The PDK used here is IHP SG13G2 with a modified .lib file: the timing, capacitance and power values were changed, while the .lef, .gds and wire RC files are unchanged. All results below are for the modified .lib, and differ from what the original PDK gives.

[src/rtl/bnn_upsample2x_stream.sv]
// Streaming 2x nearest-neighbour binary upsampler.
// Each accepted input row of IN_W bits is expanded so that every column is
// duplicated horizontally, and the expanded row is emitted twice (vertical
// duplication), giving a 2*IN_H x 2*IN_W frame from an IN_H x IN_W one.
//
// Ports:
//   clk, rst_n             clock, asynchronous active-low reset
//   in_valid/in_ready      input row handshake
//   in_row[IN_W]           pooled binary row, bit j = column j
//   in_last                final row of the input frame
//   out_valid/out_ready    output row handshake
//   out_row[2*IN_W]        expanded row
//   out_last               final output row of the frame
//   frame_err              sticky: in_last disagreed with the IN_H row count
module bnn_upsample2x_stream #(
  parameter int unsigned IN_W  = 13,
  parameter int unsigned IN_H  = 13,
  parameter int unsigned CNT_W = 4
) (
  input  logic              clk,
  input  logic              rst_n,
  input  logic              in_valid,
  output logic              in_ready,
  input  logic [IN_W-1:0]   in_row,
  input  logic              in_last,
  output logic              out_valid,
  input  logic              out_ready,
  output logic [2*IN_W-1:0] out_row,
  output logic              out_last,
  output logic              frame_err
);

  localparam int unsigned OUT_W = 2 * IN_W;

  typedef enum logic [1:0] {
    S_EMPTY  = 2'd0,
    S_FIRST  = 2'd1,
    S_SECOND = 2'd2
  } state_t;

  state_t             r_state;
  logic [OUT_W-1:0]   r_row;
  logic               r_blast;
  logic               r_out_valid;
  logic               r_out_last;
  logic [CNT_W-1:0]   r_cnt;
  logic               r_frame_err;

  logic [OUT_W-1:0]   w_row_x;
  logic               w_in_ready;
  logic               w_in_fire;
  logic               w_cnt_wrap;

  // Horizontal duplication: column j lands on output columns 2j and 2j+1.
  always_comb begin
    w_row_x = '0;
    for (int j = 0; j < int'(IN_W); j++) begin
      w_row_x[2*j]   = in_row[j];
      w_row_x[2*j+1] = in_row[j];
    end
  end

  // A new row is taken when empty, or while the second copy is leaving,
  // which keeps out_valid continuously high at full rate.
  assign w_in_ready = (r_state == S_EMPTY) || ((r_state == S_SECOND) && out_ready);
  assign w_in_fire  = in_valid && w_in_ready;
  assign w_cnt_wrap = (r_cnt == CNT_W'(IN_H - 1));

  // Copy sequencer: row register, buffered last flag and registered outputs.
  always_ff @(posedge clk or negedge rst_n) begin
    if (!rst_n) begin
      r_state     <= S_EMPTY;
      r_row       <= '0;
      r_blast     <= 1'b0;
      r_out_valid <= 1'b0;
      r_out_last  <= 1'b0;
    end else begin
      case (r_state)
        S_EMPTY: begin
          if (in_valid) begin
            r_row       <= w_row_x;
            r_blast     <= in_last;
            r_out_valid <= 1'b1;
            r_out_last  <= 1'b0;
            r_state     <= S_FIRST;
          end
        end
        S_FIRST: begin
          if (out_ready) begin
            r_out_last <= r_blast;
            r_state    <= S_SECOND;
          end
        end
        S_SECOND: begin
          if (out_ready) begin
            r_out_last <= 1'b0;
            if (in_valid) begin
              r_row   <= w_row_x;
              r_blast <= in_last;
              r_state <= S_FIRST;
            end else begin
              r_out_valid <= 1'b0;
              r_state     <= S_EMPTY;
            end
          end
        end
        default: begin
          r_out_valid <= 1'b0;
          r_out_last  <= 1'b0;
          r_state     <= S_EMPTY;
        end
      endcase
    end
  end

  // Input row counter and sticky framing check; framing itself follows in_last.
  always_ff @(posedge clk or negedge rst_n) begin
    if (!rst_n) begin
      r_cnt       <= '0;
      r_frame_err <= 1'b0;
    end else if (w_in_fire) begin
      if (in_last || w_cnt_wrap) begin
        r_cnt <= '0;
      end else begin
        r_cnt <= r_cnt + CNT_W'(1);
      end
      if (in_last != w_cnt_wrap) begin
        r_frame_err <= 1'b1;
      end
    end
  end

  assign in_ready  = w_in_ready;
  assign out_valid = r_out_valid;
  assign out_row   = r_row;
  assign out_last  = r_out_last;
  assign frame_err = r_frame_err;

endmodule
[config.mk]
export PLATFORM = ihp-sg13g2
export DESIGN_NAME = bnn_upsample2x_stream
export DESIGN_NICKNAME = d
export VERILOG_FILES = /design/src/rtl/bnn_upsample2x_stream.sv
export SDC_FILE = /design/constraint.sdc
export NUM_CORES = 1
export LEC_CHECK = 0
export BUFFER_PORTS_ARGS = -buffer_cell sg13g2_buf_1
export CORE_MARGIN = 30
export CORE_UTILIZATION = 40
export DETAILED_ROUTE_END_ITERATION = 7
export LIB_FILES = /design/modified/sg13g2_stdcell_typ_1p20V_25C.lib
export MAX_ROUTING_LAYER = Metal4
export PLACE_DENSITY = 0.69
export SLEW_MARGIN = 30
export SYNTH_ARGS = -nofsm -noshare
export SYNTH_HDL_FRONTEND = slang
export SYNTH_SLANG_ARGS = --single-unit
[constraint.sdc]
create_clock -name clk -period 1.61 [get_ports clk]
set_input_delay 0.483 -clock clk [delete_from_list [all_inputs] [get_ports clk]]
set_output_delay 0.483 -clock clk [all_outputs]
set_load 0.005 [all_outputs]
[ihp-sg13g2_excerpts/config.mk]
# From ihp-sg13g2/config.mk (excerpt)
# A value set with ?= is a default, which the design's own settings replace.
export DONT_USE_CELLS += \
sg13g2_lgcp_1 \
sg13g2_sighold \
sg13g2_slgcp_1 \
sg13g2_dfrbp_2
export IO_PLACER_V ?= Metal2
export IO_PLACER_H ?= Metal3
export MIN_ROUTING_LAYER    ?= Metal2
export MAX_ROUTING_LAYER    ?= Metal5
[ihp-sg13g2_excerpts/tech.lef]
# From ihp-sg13g2/lef/sg13g2_tech.lef (excerpt)
LAYER Metal2
  TYPE ROUTING ;
  DIRECTION VERTICAL ;
  PITCH 0.48 ;
  WIDTH 0.20 ;
END Metal2
LAYER Metal3
  TYPE ROUTING ;
  DIRECTION HORIZONTAL ;
  PITCH 0.42 ;
  WIDTH 0.20 ;
END Metal3
LAYER Metal4
  TYPE ROUTING ;
  DIRECTION VERTICAL ;
  PITCH 0.48 ;
  WIDTH 0.20 ;
END Metal4
LAYER Metal5
  TYPE ROUTING ;
  DIRECTION HORIZONTAL ;
  PITCH 0.42 ;
  WIDTH 0.20 ;
END Metal5
# From ihp-sg13g2/lef/sg13g2_stdcell.lef (excerpt)
SITE CoreSite
  CLASS CORE ;
  SIZE 0.48 BY 3.78 ;
END CoreSite
[ihp-sg13g2_excerpts/setRC.tcl]
# From ihp-sg13g2/setRC.tcl (excerpt)
# kohm/um and pF/um, for estimates until the routed wires are extracted.
set_layer_rc -layer Metal2 -resistance 2.53519E-03 -capacitance 1.69121E-04
set_layer_rc -layer Metal3 -resistance 1.54329E-03 -capacitance 1.82832E-04
set_layer_rc -layer Metal4 -resistance 6.31424E-04 -capacitance 1.66454E-04
set_layer_rc -layer Metal5 -resistance 6.84051E-04 -capacitance 8.57431E-05
set_wire_rc -signal -resistance 2.07259E-03 -capacitance 1.73072E-04
set_wire_rc -clock -resistance 2.48603E-03 -capacitance 1.44812E-04
[ihp-sg13g2_excerpts/modified/cells.lib]
/* modified .lib (not the original values) */
/* An excerpt, not the whole library; the values are the modified ones that the flow read. It holds,
   for a selection of cell families, the type with the most total area after synthesis (run 1). Some
   cells of the worst setup path after layout (run 1) are included. Some of that path's arcs have
   their delay table, with only the index points near the path's slews and loads. Further tables are
   examples, with their first few index points only. Everything else is left out. */
/* /design/modified/sg13g2_stdcell_typ_1p20V_25C.lib (modified) */
library (sg13g2_stdcell_typ_1p20V_25C) {
  delay_model : table_lookup;
  capacitive_load_unit (1,pf);
  leakage_power_unit : "1pW";
  time_unit : "1ns";
  voltage_unit : "1V";
  nom_voltage : 1.2;
  power_lut_template (POWER_7x7ds1) {
    variable_1 : input_transition_time;
    variable_2 : total_output_net_capacitance;
  }
  lu_table_template (TIMING_DELAY_7x7ds1) {
    variable_1 : input_net_transition;
    variable_2 : total_output_net_capacitance;
  }
  power_lut_template (passive_POWER_7x1ds1) {
    variable_1 : input_transition_time;
  }
  cell (sg13g2_a21o_1) {
    area : 12.7008;
    cell_leakage_power : 269.103;
    pin (X) {
      direction : "output";
      function : "((A1*A2)+B1)";
      timing () {
        related_pin : "A1";
        timing_sense : positive_unate;
        timing_type : combinational;
        cell_rise (TIMING_DELAY_7x7ds1) {
          index_1 ("0.0186, 0.0966, 0.174");
          index_2 ("0.001, 0.0234, 0.039");
          values ( \
            "0.064615, 0.121168, 0.156378", \
            "0.0933144, 0.149967, 0.185161", \
            "0.113654, 0.171205, 0.206426" \
          );
        }
      }
    }
    pin (A1) {
      direction : "input";
      capacitance : 0.00225559;
    }
    pin (A2) {
      direction : "input";
      capacitance : 0.00233009;
    }
    pin (B1) {
      direction : "input";
      capacitance : 0.00218425;
    }
  }
  cell (sg13g2_and2_1) {
    area : 9.072;
    cell_leakage_power : 207.791;
    pin (X) {
      direction : "output";
      function : "(A*B)";
      timing () {
        related_pin : "A";
        timing_sense : positive_unate;
        timing_type : combinational;
        cell_rise (TIMING_DELAY_7x7ds1) {
          index_1 ("0.0186, 0.0966");
          index_2 ("0.001, 0.0234, 0.039");
          values ( \
            "0.0722643, 0.147239, 0.194876", \
            "0.107351, 0.183387, 0.23094" \
          );
        }
      }
    }
    pin (A) {
      direction : "input";
      capacitance : 0.00236458;
    }
    pin (B) {
      direction : "input";
      capacitance : 0.00235859;
    }
  }
  cell (sg13g2_buf_1) {
    area : 7.2576;
    cell_leakage_power : 114.73;
    pin (X) {
      direction : "output";
      function : "A";
      timing () {
        related_pin : "A";
        timing_sense : positive_unate;
        timing_type : combinational;
        cell_fall (TIMING_DELAY_7x7ds1) {
          index_1 ("0.0186, 0.0966, 0.174");
          index_2 ("0.001, 0.0234");
          values ( \
            "0.062711, 0.12839", \
            "0.101723, 0.169142", \
            "0.125451, 0.194522" \
          );
        }
      }
      internal_power () {
        related_pin : "A";
        rise_power (POWER_7x7ds1) {
          index_1 ("0.0186, 0.0966, 0.174");
          index_2 ("0.001, 0.0234");
          values ( \
            "0.0054287, 0.0058182", \
            "0.0051709, 0.00549015", \
            "0.00520699, 0.00544119" \
          );
        }
      }
    }
    pin (A) {
      direction : "input";
      capacitance : 0.00185598;
    }
  }
  cell (sg13g2_dfrbpq_1) {
    area : 48.9888;
    cell_leakage_power : 530.937;
    pin (Q) {
      direction : "output";
      function : "IQ";
      timing () {
        related_pin : "CLK";
        timing_sense : non_unate;
        timing_type : rising_edge;
        cell_rise (TIMING_DELAY_7x7ds1) {
          index_1 ("0.0186, 0.0966");
          index_2 ("0.001, 0.0234, 0.039");
          values ( \
            "0.2204, 0.312394, 0.37347", \
            "0.273375, 0.36618, 0.427419" \
          );
        }
      }
    }
    pin (CLK) {
      direction : "input";
      capacitance : 0.00196647;
      internal_power () {
        rise_power (passive_POWER_7x1ds1) {
          index_1 ("0.0186, 0.0966");
          values ( \
            "0.00894791, 0.00863501" \
          );
        }
      }
    }
    pin (D) {
      direction : "input";
      capacitance : 0.00100793;
    }
    pin (RESET_B) {
      direction : "input";
      capacitance : 0.00361153;
    }
    ff (IQ,IQN) {
      clear : "RESET_B'";
      clocked_on : "CLK";
      next_state : "D";
    }
  }
  cell (sg13g2_inv_1) {
    area : 5.4432;
    cell_leakage_power : 75.6038;
    pin (Y) {
      direction : "output";
      function : "!(A)";
      timing () {
        related_pin : "A";
        timing_sense : negative_unate;
        timing_type : combinational;
        cell_rise (TIMING_DELAY_7x7ds1) {
          index_1 ("0.0186, 0.0966, 0.174");
          index_2 ("0.001, 0.0234, 0.039");
          values ( \
            "0.0242663, 0.100178, 0.151202", \
            "0.0470034, 0.150307, 0.203364", \
            "0.058362, 0.190015, 0.24926" \
          );
        }
      }
    }
    pin (A) {
      direction : "input";
      capacitance : 0.00286745;
    }
  }
  cell (sg13g2_mux2_1) {
    area : 18.144;
    cell_leakage_power : 344.875;
    pin (X) {
      direction : "output";
      function : "(!S*A0)+(S*A1)";
      timing () {
        related_pin : "A0";
        timing_sense : positive_unate;
        timing_type : combinational;
        cell_rise (TIMING_DELAY_7x7ds1) {
          index_1 ("0.0186, 0.0966");
          index_2 ("0.001, 0.0234");
          values ( \
            "0.0902045, 0.170837", \
            "0.130753, 0.211765" \
          );
        }
      }
      internal_power () {
        related_pin : "S";
        rise_power (POWER_7x7ds1) {
          index_1 ("0.0186, 0.0966, 0.174");
          index_2 ("0.001, 0.0234, 0.039");
          values ( \
            "0.00835063, 0.00870078, 0.00872608", \
            "0.0082666, 0.00859899, 0.00865272", \
            "0.00823789, 0.00850515, 0.00856182" \
          );
        }
      }
    }
    pin (A0) {
      direction : "input";
      capacitance : 0.00222444;
    }
    pin (A1) {
      direction : "input";
      capacitance : 0.00230769;
    }
    pin (S) {
      direction : "input";
      capacitance : 0.00404025;
    }
  }
  cell (sg13g2_nand2b_1) {
    area : 9.072;
    cell_leakage_power : 217.364;
    pin (Y) {
      direction : "output";
      function : "!(!A_N*B)";
      timing () {
        related_pin : "A_N";
        timing_sense : positive_unate;
        timing_type : combinational;
        cell_rise (TIMING_DELAY_7x7ds1) {
          index_1 ("0.0186, 0.0966, 0.174");
          index_2 ("0.001, 0.0234");
          values ( \
            "0.0479227, 0.108158", \
            "0.0786058, 0.139366", \
            "0.097957, 0.159273" \
          );
        }
      }
    }
    pin (A_N) {
      direction : "input";
      capacitance : 0.0015471;
    }
    pin (B) {
      direction : "input";
      capacitance : 0.00208751;
    }
  }
  cell (sg13g2_nor2_1) {
    area : 7.2576;
    pin (Y) {
      direction : "output";
      function : "!(A+B)";
      timing () {
        related_pin : "B";
        timing_sense : negative_unate;
        timing_type : combinational;
        cell_fall (TIMING_DELAY_7x7ds1) {
          index_1 ("0.0966, 0.174");
          index_2 ("0.001, 0.0234");
          values ( \
            "0.0522678, 0.144935", \
            "0.0659978, 0.18653" \
          );
        }
      }
    }
    pin (A) {
      direction : "input";
      capacitance : 0.0022501;
    }
    pin (B) {
      direction : "input";
      capacitance : 0.0021601;
    }
  }
  cell (sg13g2_nor2b_1) {
    area : 9.072;
    cell_leakage_power : 192.782;
    pin (Y) {
      direction : "output";
      function : "!(A+!B_N)";
    }
    pin (A) {
      direction : "input";
      capacitance : 0.00216338;
    }
    pin (B_N) {
      direction : "input";
      capacitance : 0.00167679;
    }
  }
  cell (sg13g2_nor2b_2) {
    area : 12.7008;
    pin (Y) {
      direction : "output";
      function : "!(A+!B_N)";
      timing () {
        related_pin : "B_N";
        timing_sense : positive_unate;
        timing_type : combinational;
        cell_rise (TIMING_DELAY_7x7ds1) {
          index_1 ("0.0186, 0.0966, 0.174, 0.3294");
          index_2 ("0.001, 0.0468");
          values ( \
            "0.0950543, 0.258918", \
            "0.141067, 0.305074", \
            "0.171614, 0.336581", \
            "0.216464, 0.383366" \
          );
        }
      }
    }
    pin (A) {
      direction : "input";
      capacitance : 0.00419702;
    }
    pin (B_N) {
      direction : "input";
      capacitance : 0.00198355;
    }
  }
  cell (sg13g2_o21ai_1) {
    area : 9.072;
    cell_leakage_power : 108.91;
    pin (Y) {
      direction : "output";
      function : "!((A1+A2)*B1)";
      timing () {
        related_pin : "A1";
        timing_sense : negative_unate;
        timing_type : combinational;
        cell_rise (TIMING_DELAY_7x7ds1) {
          index_1 ("0.0186, 0.0966, 0.174");
          index_2 ("0.001, 0.0234");
          values ( \
            "0.0808782, 0.270589", \
            "0.115371, 0.309799", \
            "0.1378, 0.343356" \
          );
        }
      }
    }
    pin (A1) {
      direction : "input";
      capacitance : 0.00259609;
    }
    pin (A2) {
      direction : "input";
      capacitance : 0.00257226;
    }
    pin (B1) {
      direction : "input";
      capacitance : 0.00247142;
    }
  }
  cell (sg13g2_or2_2) {
    area : 10.8864;
    cell_leakage_power : 189.974;
    pin (X) {
      direction : "output";
      function : "(A+B)";
      timing () {
        related_pin : "A";
        timing_sense : positive_unate;
        timing_type : combinational;
        cell_rise (TIMING_DELAY_7x7ds1) {
          index_1 ("0.0186, 0.0966, 0.174");
          index_2 ("0.001, 0.0468");
          values ( \
            "0.0692405, 0.143714", \
            "0.112447, 0.18772", \
            "0.141962, 0.219464" \
          );
        }
      }
    }
    pin (A) {
      direction : "input";
      capacitance : 0.00184207;
    }
    pin (B) {
      direction : "input";
      capacitance : 0.00171272;
    }
  }
  cell (sg13g2_xnor2_1) {
    area : 14.5152;
    cell_leakage_power : 239.563;
    pin (Y) {
      direction : "output";
      function : "!(A^B)";
      timing () {
        related_pin : "A";
        timing_sense : non_unate;
        timing_type : combinational;
        cell_rise (TIMING_DELAY_7x7ds1) {
          index_1 ("0.0186, 0.0966, 0.174");
          index_2 ("0.001, 0.0234");
          values ( \
            "0.0522203, 0.178958", \
            "0.0786603, 0.20984", \
            "0.0950853, 0.236512" \
          );
        }
      }
    }
    pin (A) {
      direction : "input";
      capacitance : 0.00539692;
    }
    pin (B) {
      direction : "input";
      capacitance : 0.00488478;
    }
  }
}
(results with the modified .lib)
* Use of the excerpt's cells after synthesis (run 1)
** Cells by type
- dfrbpq_1 :: count 23, area 1126.7 um^2
- mux2_1 :: count 9, area 163.3 um^2
- buf_1 :: count 14, area 101.6 um^2
- o21ai_1 :: count 6, area 54.4 um^2
- nand2b_1 :: count 5, area 45.4 um^2
- a21o_1 :: count 3, area 38.1 um^2
- nor2b_1 :: count 4, area 36.3 um^2
- nor2_1 :: count 3, area 21.8 um^2
- inv_1 :: count 3, area 16.3 um^2
- xnor2_1 :: count 1, area 14.5 um^2
- nor2b_2 :: count 1, area 12.7 um^2
- or2_2 :: count 1, area 10.9 um^2
- and2_1 :: count 1, area 9.1 um^2
- types not in the excerpt (9) :: count 25, area 319.2 um^2
- total :: count 99, area 1970.3 um^2

* Slew, load and delay along the final worst setup path (run 1)
Loads are pin plus wire capacitance. Wire resistance can move a delay away from a plain table lookup.
** Start of the path
- Path kind :: register -> output
- Launch clock arrival :: 0.2140 ns
** Arc by arc
- dfrbpq_1 :: timing arc CLK->Q, edge in and out rise->rise, wire delay to the input 0.0000 ns, input slew 0.0430 ns, load capacitance 0.0170 pF, cell delay 0.3026 ns, arrival at the output 0.5166 ns
- nor2b_2 :: timing arc B_N->Y, edge in and out rise->rise, wire delay to the input 0.0003 ns, input slew 0.1084 ns, load capacitance 0.0232 pF, cell delay 0.2251 ns, arrival at the output 0.7420 ns
- nor2_1 :: timing arc B->Y, edge in and out rise->fall, wire delay to the input 0.0002 ns, input slew 0.1382 ns, load capacitance 0.0021 pF, cell delay 0.0649 ns, arrival at the output 0.8071 ns
- buf_1 :: timing arc A->X, edge in and out fall->fall, wire delay to the input 0.0000 ns, input slew 0.0507 ns, load capacitance 0.0087 pF, cell delay 0.1016 ns, arrival at the output 0.9086 ns
** At the end point
- Arrival :: 0.9088 ns
- Required time :: 1.1270 ns
- Slack :: 0.2182 ns

(results with the modified .lib)
==> results by group, run 1 <==
Pwr
  • Int Pwr: 1228 µW
  • NetSw: 390.5 µW
  • Comb pwr share: 27.5%
  • Seq pwr share: 59.3%
  • Pwr/cell area: 702.5 nW/µm²
  • Clock share of power: 13.2%
  • Lkg Pwr: 0.1878 µW
  • Peak supply drop: 0.005494 V
  • Sw Ratio: 24.12%
  • Final Power: 1619 µW

Clocking
  • Number of H-tree levels: 2
  • Deepest clock path buffer count: 2
  • Post-cts resize count: 0
  • Root Buffer Master: buf_4
  • Worst-Skew Late Latency: 0.22 ns
  • TritonCTS buffer count: 5
  • # hold bufs at CTS: 0
  • CTS tree: built
  • Worst-path clk slew: 0.05 ns
  • Clock sink count: 23
  • Post CTS Setup Buffer Count: 0

Floorplanning
  • CORE AREA: 4736 µm²
  • Core Rows: 18
  • Die outline area: 16,950 µm²
  • Chip width: 130.2 µm
  • Die H: 130.2 µm
  • # Taps: 0
  • Initial core utilization: 41.61%
  • Ports: 48

Timing
  • Final Skew: 0.004506 ns
  • Slew HR: 93.71%
  • Fmax: 0.7185 GHz
  • Pins over their fanout limit: 0
  • Final Slew Violations: 0
  • # setup viols final: 0
  • Worst slew pin tran: 0.1577 ns
  • Final hold viol count: 0
  • RSZ-0062 raised after global routing: false
  • Setup TNS Final: 0 ns
  • Hold Slack: 0.3603 ns
  • Crit share post-route: 86.44%
  • Min cycle time layout: 1.392 ns

Cells and area
  • Final nets: 161
  • Layout area overhead: 16.94%
  • Fin util: 48.66%
  • Share of cells above drive strength 1: 11.97%
  • ANT cells: 0
  • Layout Cells excl Fill: 142

Global route
  • Vias in the first global route: 820
  • Remaining global-route overflow: 0
  • Initial antenna violation count: 0
  • Largest net degree at the start of global routing: 9
  • Tot GR Track Use: 4.678%
  • First-pass GRT wire length: 6.062 mm

Critical path
  • Worst reg2reg path endpoint: out_row[11]
  • Depth of the worst register-to-register path: 4
  • Reg2Reg Setup Slack: 0.41 ns
  • CP arrival: 0.91 ns
  • Worst reg2reg path startpoint: r_state[0]
  • CP Capture Type: primary output
  • Crit start category: flop
  • CP max-delay cell: dfrbpq_1
  • CP delay by family, top: flip-flops
  • Crit. path cell count: 3
  • Critical path buffer and inverter count: 1
  • Critical Path Start: r_state[1]
  • Worst path required time: 1.13 ns
  • CP peak stage delay: 0.30 ns
  • CP cell instances: nor2b_2, nor2_1, buf_1
  • Maximum fanout along the worst path: 7
  • Worst Setup EP: in_ready
  • Crit Path Category: flop to primary output

Synthesis
  • Syn Area/Cell: 19.90 µm²
  • #FFs+latches synth: 23
  • Synth Cell Area: 1970 µm²
  • YS warnings: 1
  • Syn_nets: 117
  • Post-synthesis sequential area ratio: 57.19%
  • Yosys cell types: 22
  • Mapped Cells: 99

Route
  • DR WL/cell: 28.79 µm
  • First drt pass iteration count: 3
  • DRC: 0
  • Final ANT Viol Nets: 0
  • Vias: 768
  • Vias per cell: 5.408
  • WL final: 4.088 mm
  • Initial DRC count: 41

Job
  • Max Cap Violations: 0

Run status
  • Status: finished, final reports clean

Hold path
  • Hold/Removal Path Class: flop to flop

Placed design
  • Placed wire-length estimate: 3.471 mm
  • Port Buffer Count: 47
  • Gpl congestion: 0.6708
  • Placed Instances: 136
-- cell type report --
class                           instances  area [µm²]
Inverter                                3       16.33
Sequential cell                        23        1127
Timing Repair Buffer                   53       386.5
Clock buffer                            6       81.65
Fill cell                             291        2431
Multi-Input combinational cell         57       693.1
-- worst register-to-register path: stages (launching register included) --
cell,delay (ns)
dfrbpq_1,0.31
nand2b_1,0.14
nor2_2,0.14
buf_1,0.20
mux2_2,0.25
-- routing by layer --
metal | up-vias | wire length, µm | global-route usage (%)
Metal5 | - | 0 | -
Metal4 | 0 | 5 | 0
Metal3 | 2 | 1619 | 4.928
Metal2 | 338 | 2463 | 9.033
Metal1 | 428 | - | -
-- synthesized netlist by cell type --
library cell	count	share of area [%]
a21o_1	3	1.9
a21oi_1	3	1.4
a22oi_1	3	1.7
and2_1	1	0.46
buf_1	14	5.2
buf_2	1	0.46
buf_8	1	1.2
dfrbpq_1	23	57
inv_1	3	0.83
mux2_1	9	8.3
mux2_2	7	7.1
nand2_1	5	1.8
nand2b_1	5	2.3
nor2_1	3	1.1
nor2_2	1	0.55
nor2b_1	4	1.8
nor2b_2	1	0.64
nor3_1	2	0.92
nor4_1	2	1.1
o21ai_1	6	2.8
or2_2	1	0.55
xnor2_1	1	0.74
-- logic make-up after synthesis --
group	synth area share, %
and+or+nand+nor	11.33
DFF	57.19
buffers and inverters	7.643
muxes	15.38
AOI/OAI and AO/OA	7.729
xor gates and xnor gates	0.7367
-- stage by stage --
step                      worst slack (ns)  area (µm²)
final                               0.2182        2304
after global routing                0.1172        2304
after CTS                           0.2006        2304
after detailed placement            0.1680        2223
after global placement              0.2292        2223
after floorplan                     0.3795        1970
-- how the worst min path moves through the flow --
stage | from | to | slack (ns) | cells after the start
after detailed placement | frame_err | frame_err | 0.34 | 1
after CTS | frame_err | frame_err | 0.37 | 1
final | frame_err | frame_err | 0.36 | 1
after global routing | frame_err | frame_err | 0.38 | 1
after global placement | frame_err | frame_err | 0.34 | 1
after floorplan | frame_err | frame_err | 0.34 | 1
-- registers in the layout (all words and copies together) (netlist names) --
register and count:
out_row 13, r_cnt 4, r_state 2, frame_err 1
out_last 1, out_valid 1, r_blast 1
-- cell usage in the layout, fill, tap and decap left out, drive strengths merged, types with 3 or more instances in the layout --
cell / synthesis / routed
a21o: 3 / 3
dfrbpq: 23 / 23
a22oi: 3 / 3
nand2: 5 / 5
a21oi: 3 / 3
o21ai: 6 / 6
inv: 3 / 3
nand2b: 5 / 5
mux2: 16 / 16
buf: 16 / 59
nor2b: 5 / 5
nor2: 4 / 4
-- power groups by stage --
stage               clock network [µW]  registers [µW]  logic [µW]
floorplan                            0             951         284
global placement                     0             964         456
detailed placement                   0             971         462
CTS                                223             964         466
global route                       243             985         501
finish                             214             960         445
Power figures use the tool's default switching activity.
==> run 2, diff against run 1 <==
Settings changed: PLACE_DENSITY 0.69 to 0.68.
(results with the modified .lib)
==> results by group, run 2 (synthesized netlist as in run 1, its figures left out) <==
Floorplanning
  • # Taps: 0
  • Core Rows: 18
  • Initial core utilization: 41.61%
  • CORE AREA: 4736 µm²
  • Die H: 130.2 µm
  • Chip width: 130.2 µm
  • Die outline area: 16,950 µm²
  • Ports: 48

Placed design
  • Port Buffer Count: 47
  • Placed wire-length estimate: 3.452 mm
  • Area after DPL: 2214 µm²
  • Worst slack, placed: 0.1640 ns
  • Gpl congestion: 0.6935

Cells and area
  • ANT cells: 0
  • Final nets: 160
  • Final instance area: 2295 µm²
  • Commonest non-fill, non-tap cell in the layout: buf_1
  • Share of cells above drive strength 1: 11.35%
  • Layout area overhead: 16.48%
  • Largest register FFs: 13
  • Most frequent cells in the layout: buf_1, dfrbpq_1, mux2_1

Critical path
  • Crit Path Category: flop to primary output
  • CP Capture Type: primary output
  • Maximum fanout along the worst path: 7
  • CP arrival: 0.92 ns
  • Crit start category: flop
  • Worst path required time: 1.13 ns
  • Reg2Reg Setup Slack: 0.42 ns
  • Critical Path Start: r_state[1]
  • Worst reg2reg path startpoint: r_state[0]

Clocking
  • Worst-path clk slew: 0.05 ns
  • TritonCTS buffer count: 5
  • Number of H-tree levels: 2
  • Root Buffer Master: buf_4
  • # hold bufs at CTS: 0
  • Worst-Skew Late Latency: 0.22 ns
  • Post CTS Setup Buffer Count: 0
  • Post-cts resize count: 0
  • Deepest clock path buffer count: 2
  • CTS tree: built
  • Clock sink count: 23

Pwr
  • Pwr/cell area: 711.7 nW/µm²
  • Final Power: 1633 µW
  • Lkg Pwr: 0.1903 µW
  • Peak supply drop: 0.003096 V

Timing
  • RSZ-0062 raised after global routing: false
  • Setup WS post-layout: 0.2044 ns
  • Setup TNS Final: 0 ns
  • Final hold viol count: 0
  • Min cycle time layout: 1.406 ns
  • Final Skew: 0.006658 ns
  • # setup viols final: 0
  • Final Slew Violations: 0
  • Worst slew pin tran: 0.2085 ns
  • Pins over their fanout limit: 0
  • Slew HR: 91.68%
  • Fmax: 0.7114 GHz
  • Crit share post-route: 87.31%

Global route
  • Remaining global-route overflow: 0
  • GRT Metal4 Usage: 0%
  • Tot GR Track Use: 4.686%
  • Grt Metal2 use: 7.269%
  • First-pass GRT wire length: 6.156 mm
  • Initial antenna violation count: 0
  • Routing usage on Metal3: 6.319%
  • Largest net degree at the start of global routing: 9
  • GRT Max-Usage Layer: Metal2
  • Vias in the first global route: 855

Route
  • First drt pass iteration count: 4
  • Initial DRC count: 38
  • DRC: 0
  • WL final: 4.176 mm
  • Vias: 780
  • Vias per cell: 5.532
  • Final ANT Viol Nets: 0
  • DR WL/cell: 29.62 µm

Run status
  • Status: finished, final reports clean

Job
  • Max Cap Violations: 0

Hold path
  • Worst Min Path Start: frame_err
  • Hold/Removal Path Class: flop to flop
run 2: cell types whose count changed in the layout (fill, tap and decap cells not counted), sizes merged:
cell	delta
buf	-1
run 2: area by class of cell:
| type | instances | area [µm²] |
|---|---|---|
| fill | 283 | 2440 |
| timing repair buffer | 52 | 377.4 |
| clock buffer | 6 | 81.65 |
| multi-input combinational | 57 | 693.1 |
| inverter | 3 | 16.33 |
| sequential | 23 | 1127 |
run 2: final timing paths:
check,to,cells past startpoint
setup reg to reg,out_row[3],4
max in group asynchronous,out_row[15],2
hold reg to reg,frame_err,1
hold / removal,frame_err,1
min in group asynchronous,r_cnt[1],1
setup / recovery,in_ready,3
run 2: per-layer routing:
layer,wire length (µm),vias to the layer above
Metal3,2172,6
Metal1,-,426
Metal4,10,0
Metal5,0,-
Metal2,1993,348
run 2: report_power, final:
group | switching (µW) | internal [µW]
Clock | 104 | 119
Sequential | 102 | 862
Combinational | 201 | 246
run 2: critical path, stage by stage (launching register included):
cell	delay, ns
dfrbpq_1	0.30
nor2b_2	0.22
nor2_1	0.07
buf_1	0.10
run 2: through the flow:
step | hold slack (ns) | instances | utilization (%)
finish | 0.3577 | 141 | 48.47
floorplan | 0.3395 | 99 | -
global placement | 0.3366 | 135 | 46.74
CTS | 0.3598 | 141 | 48.47
detailed placement | 0.3375 | 135 | 46.74
global route | 0.3740 | 141 | 48.47
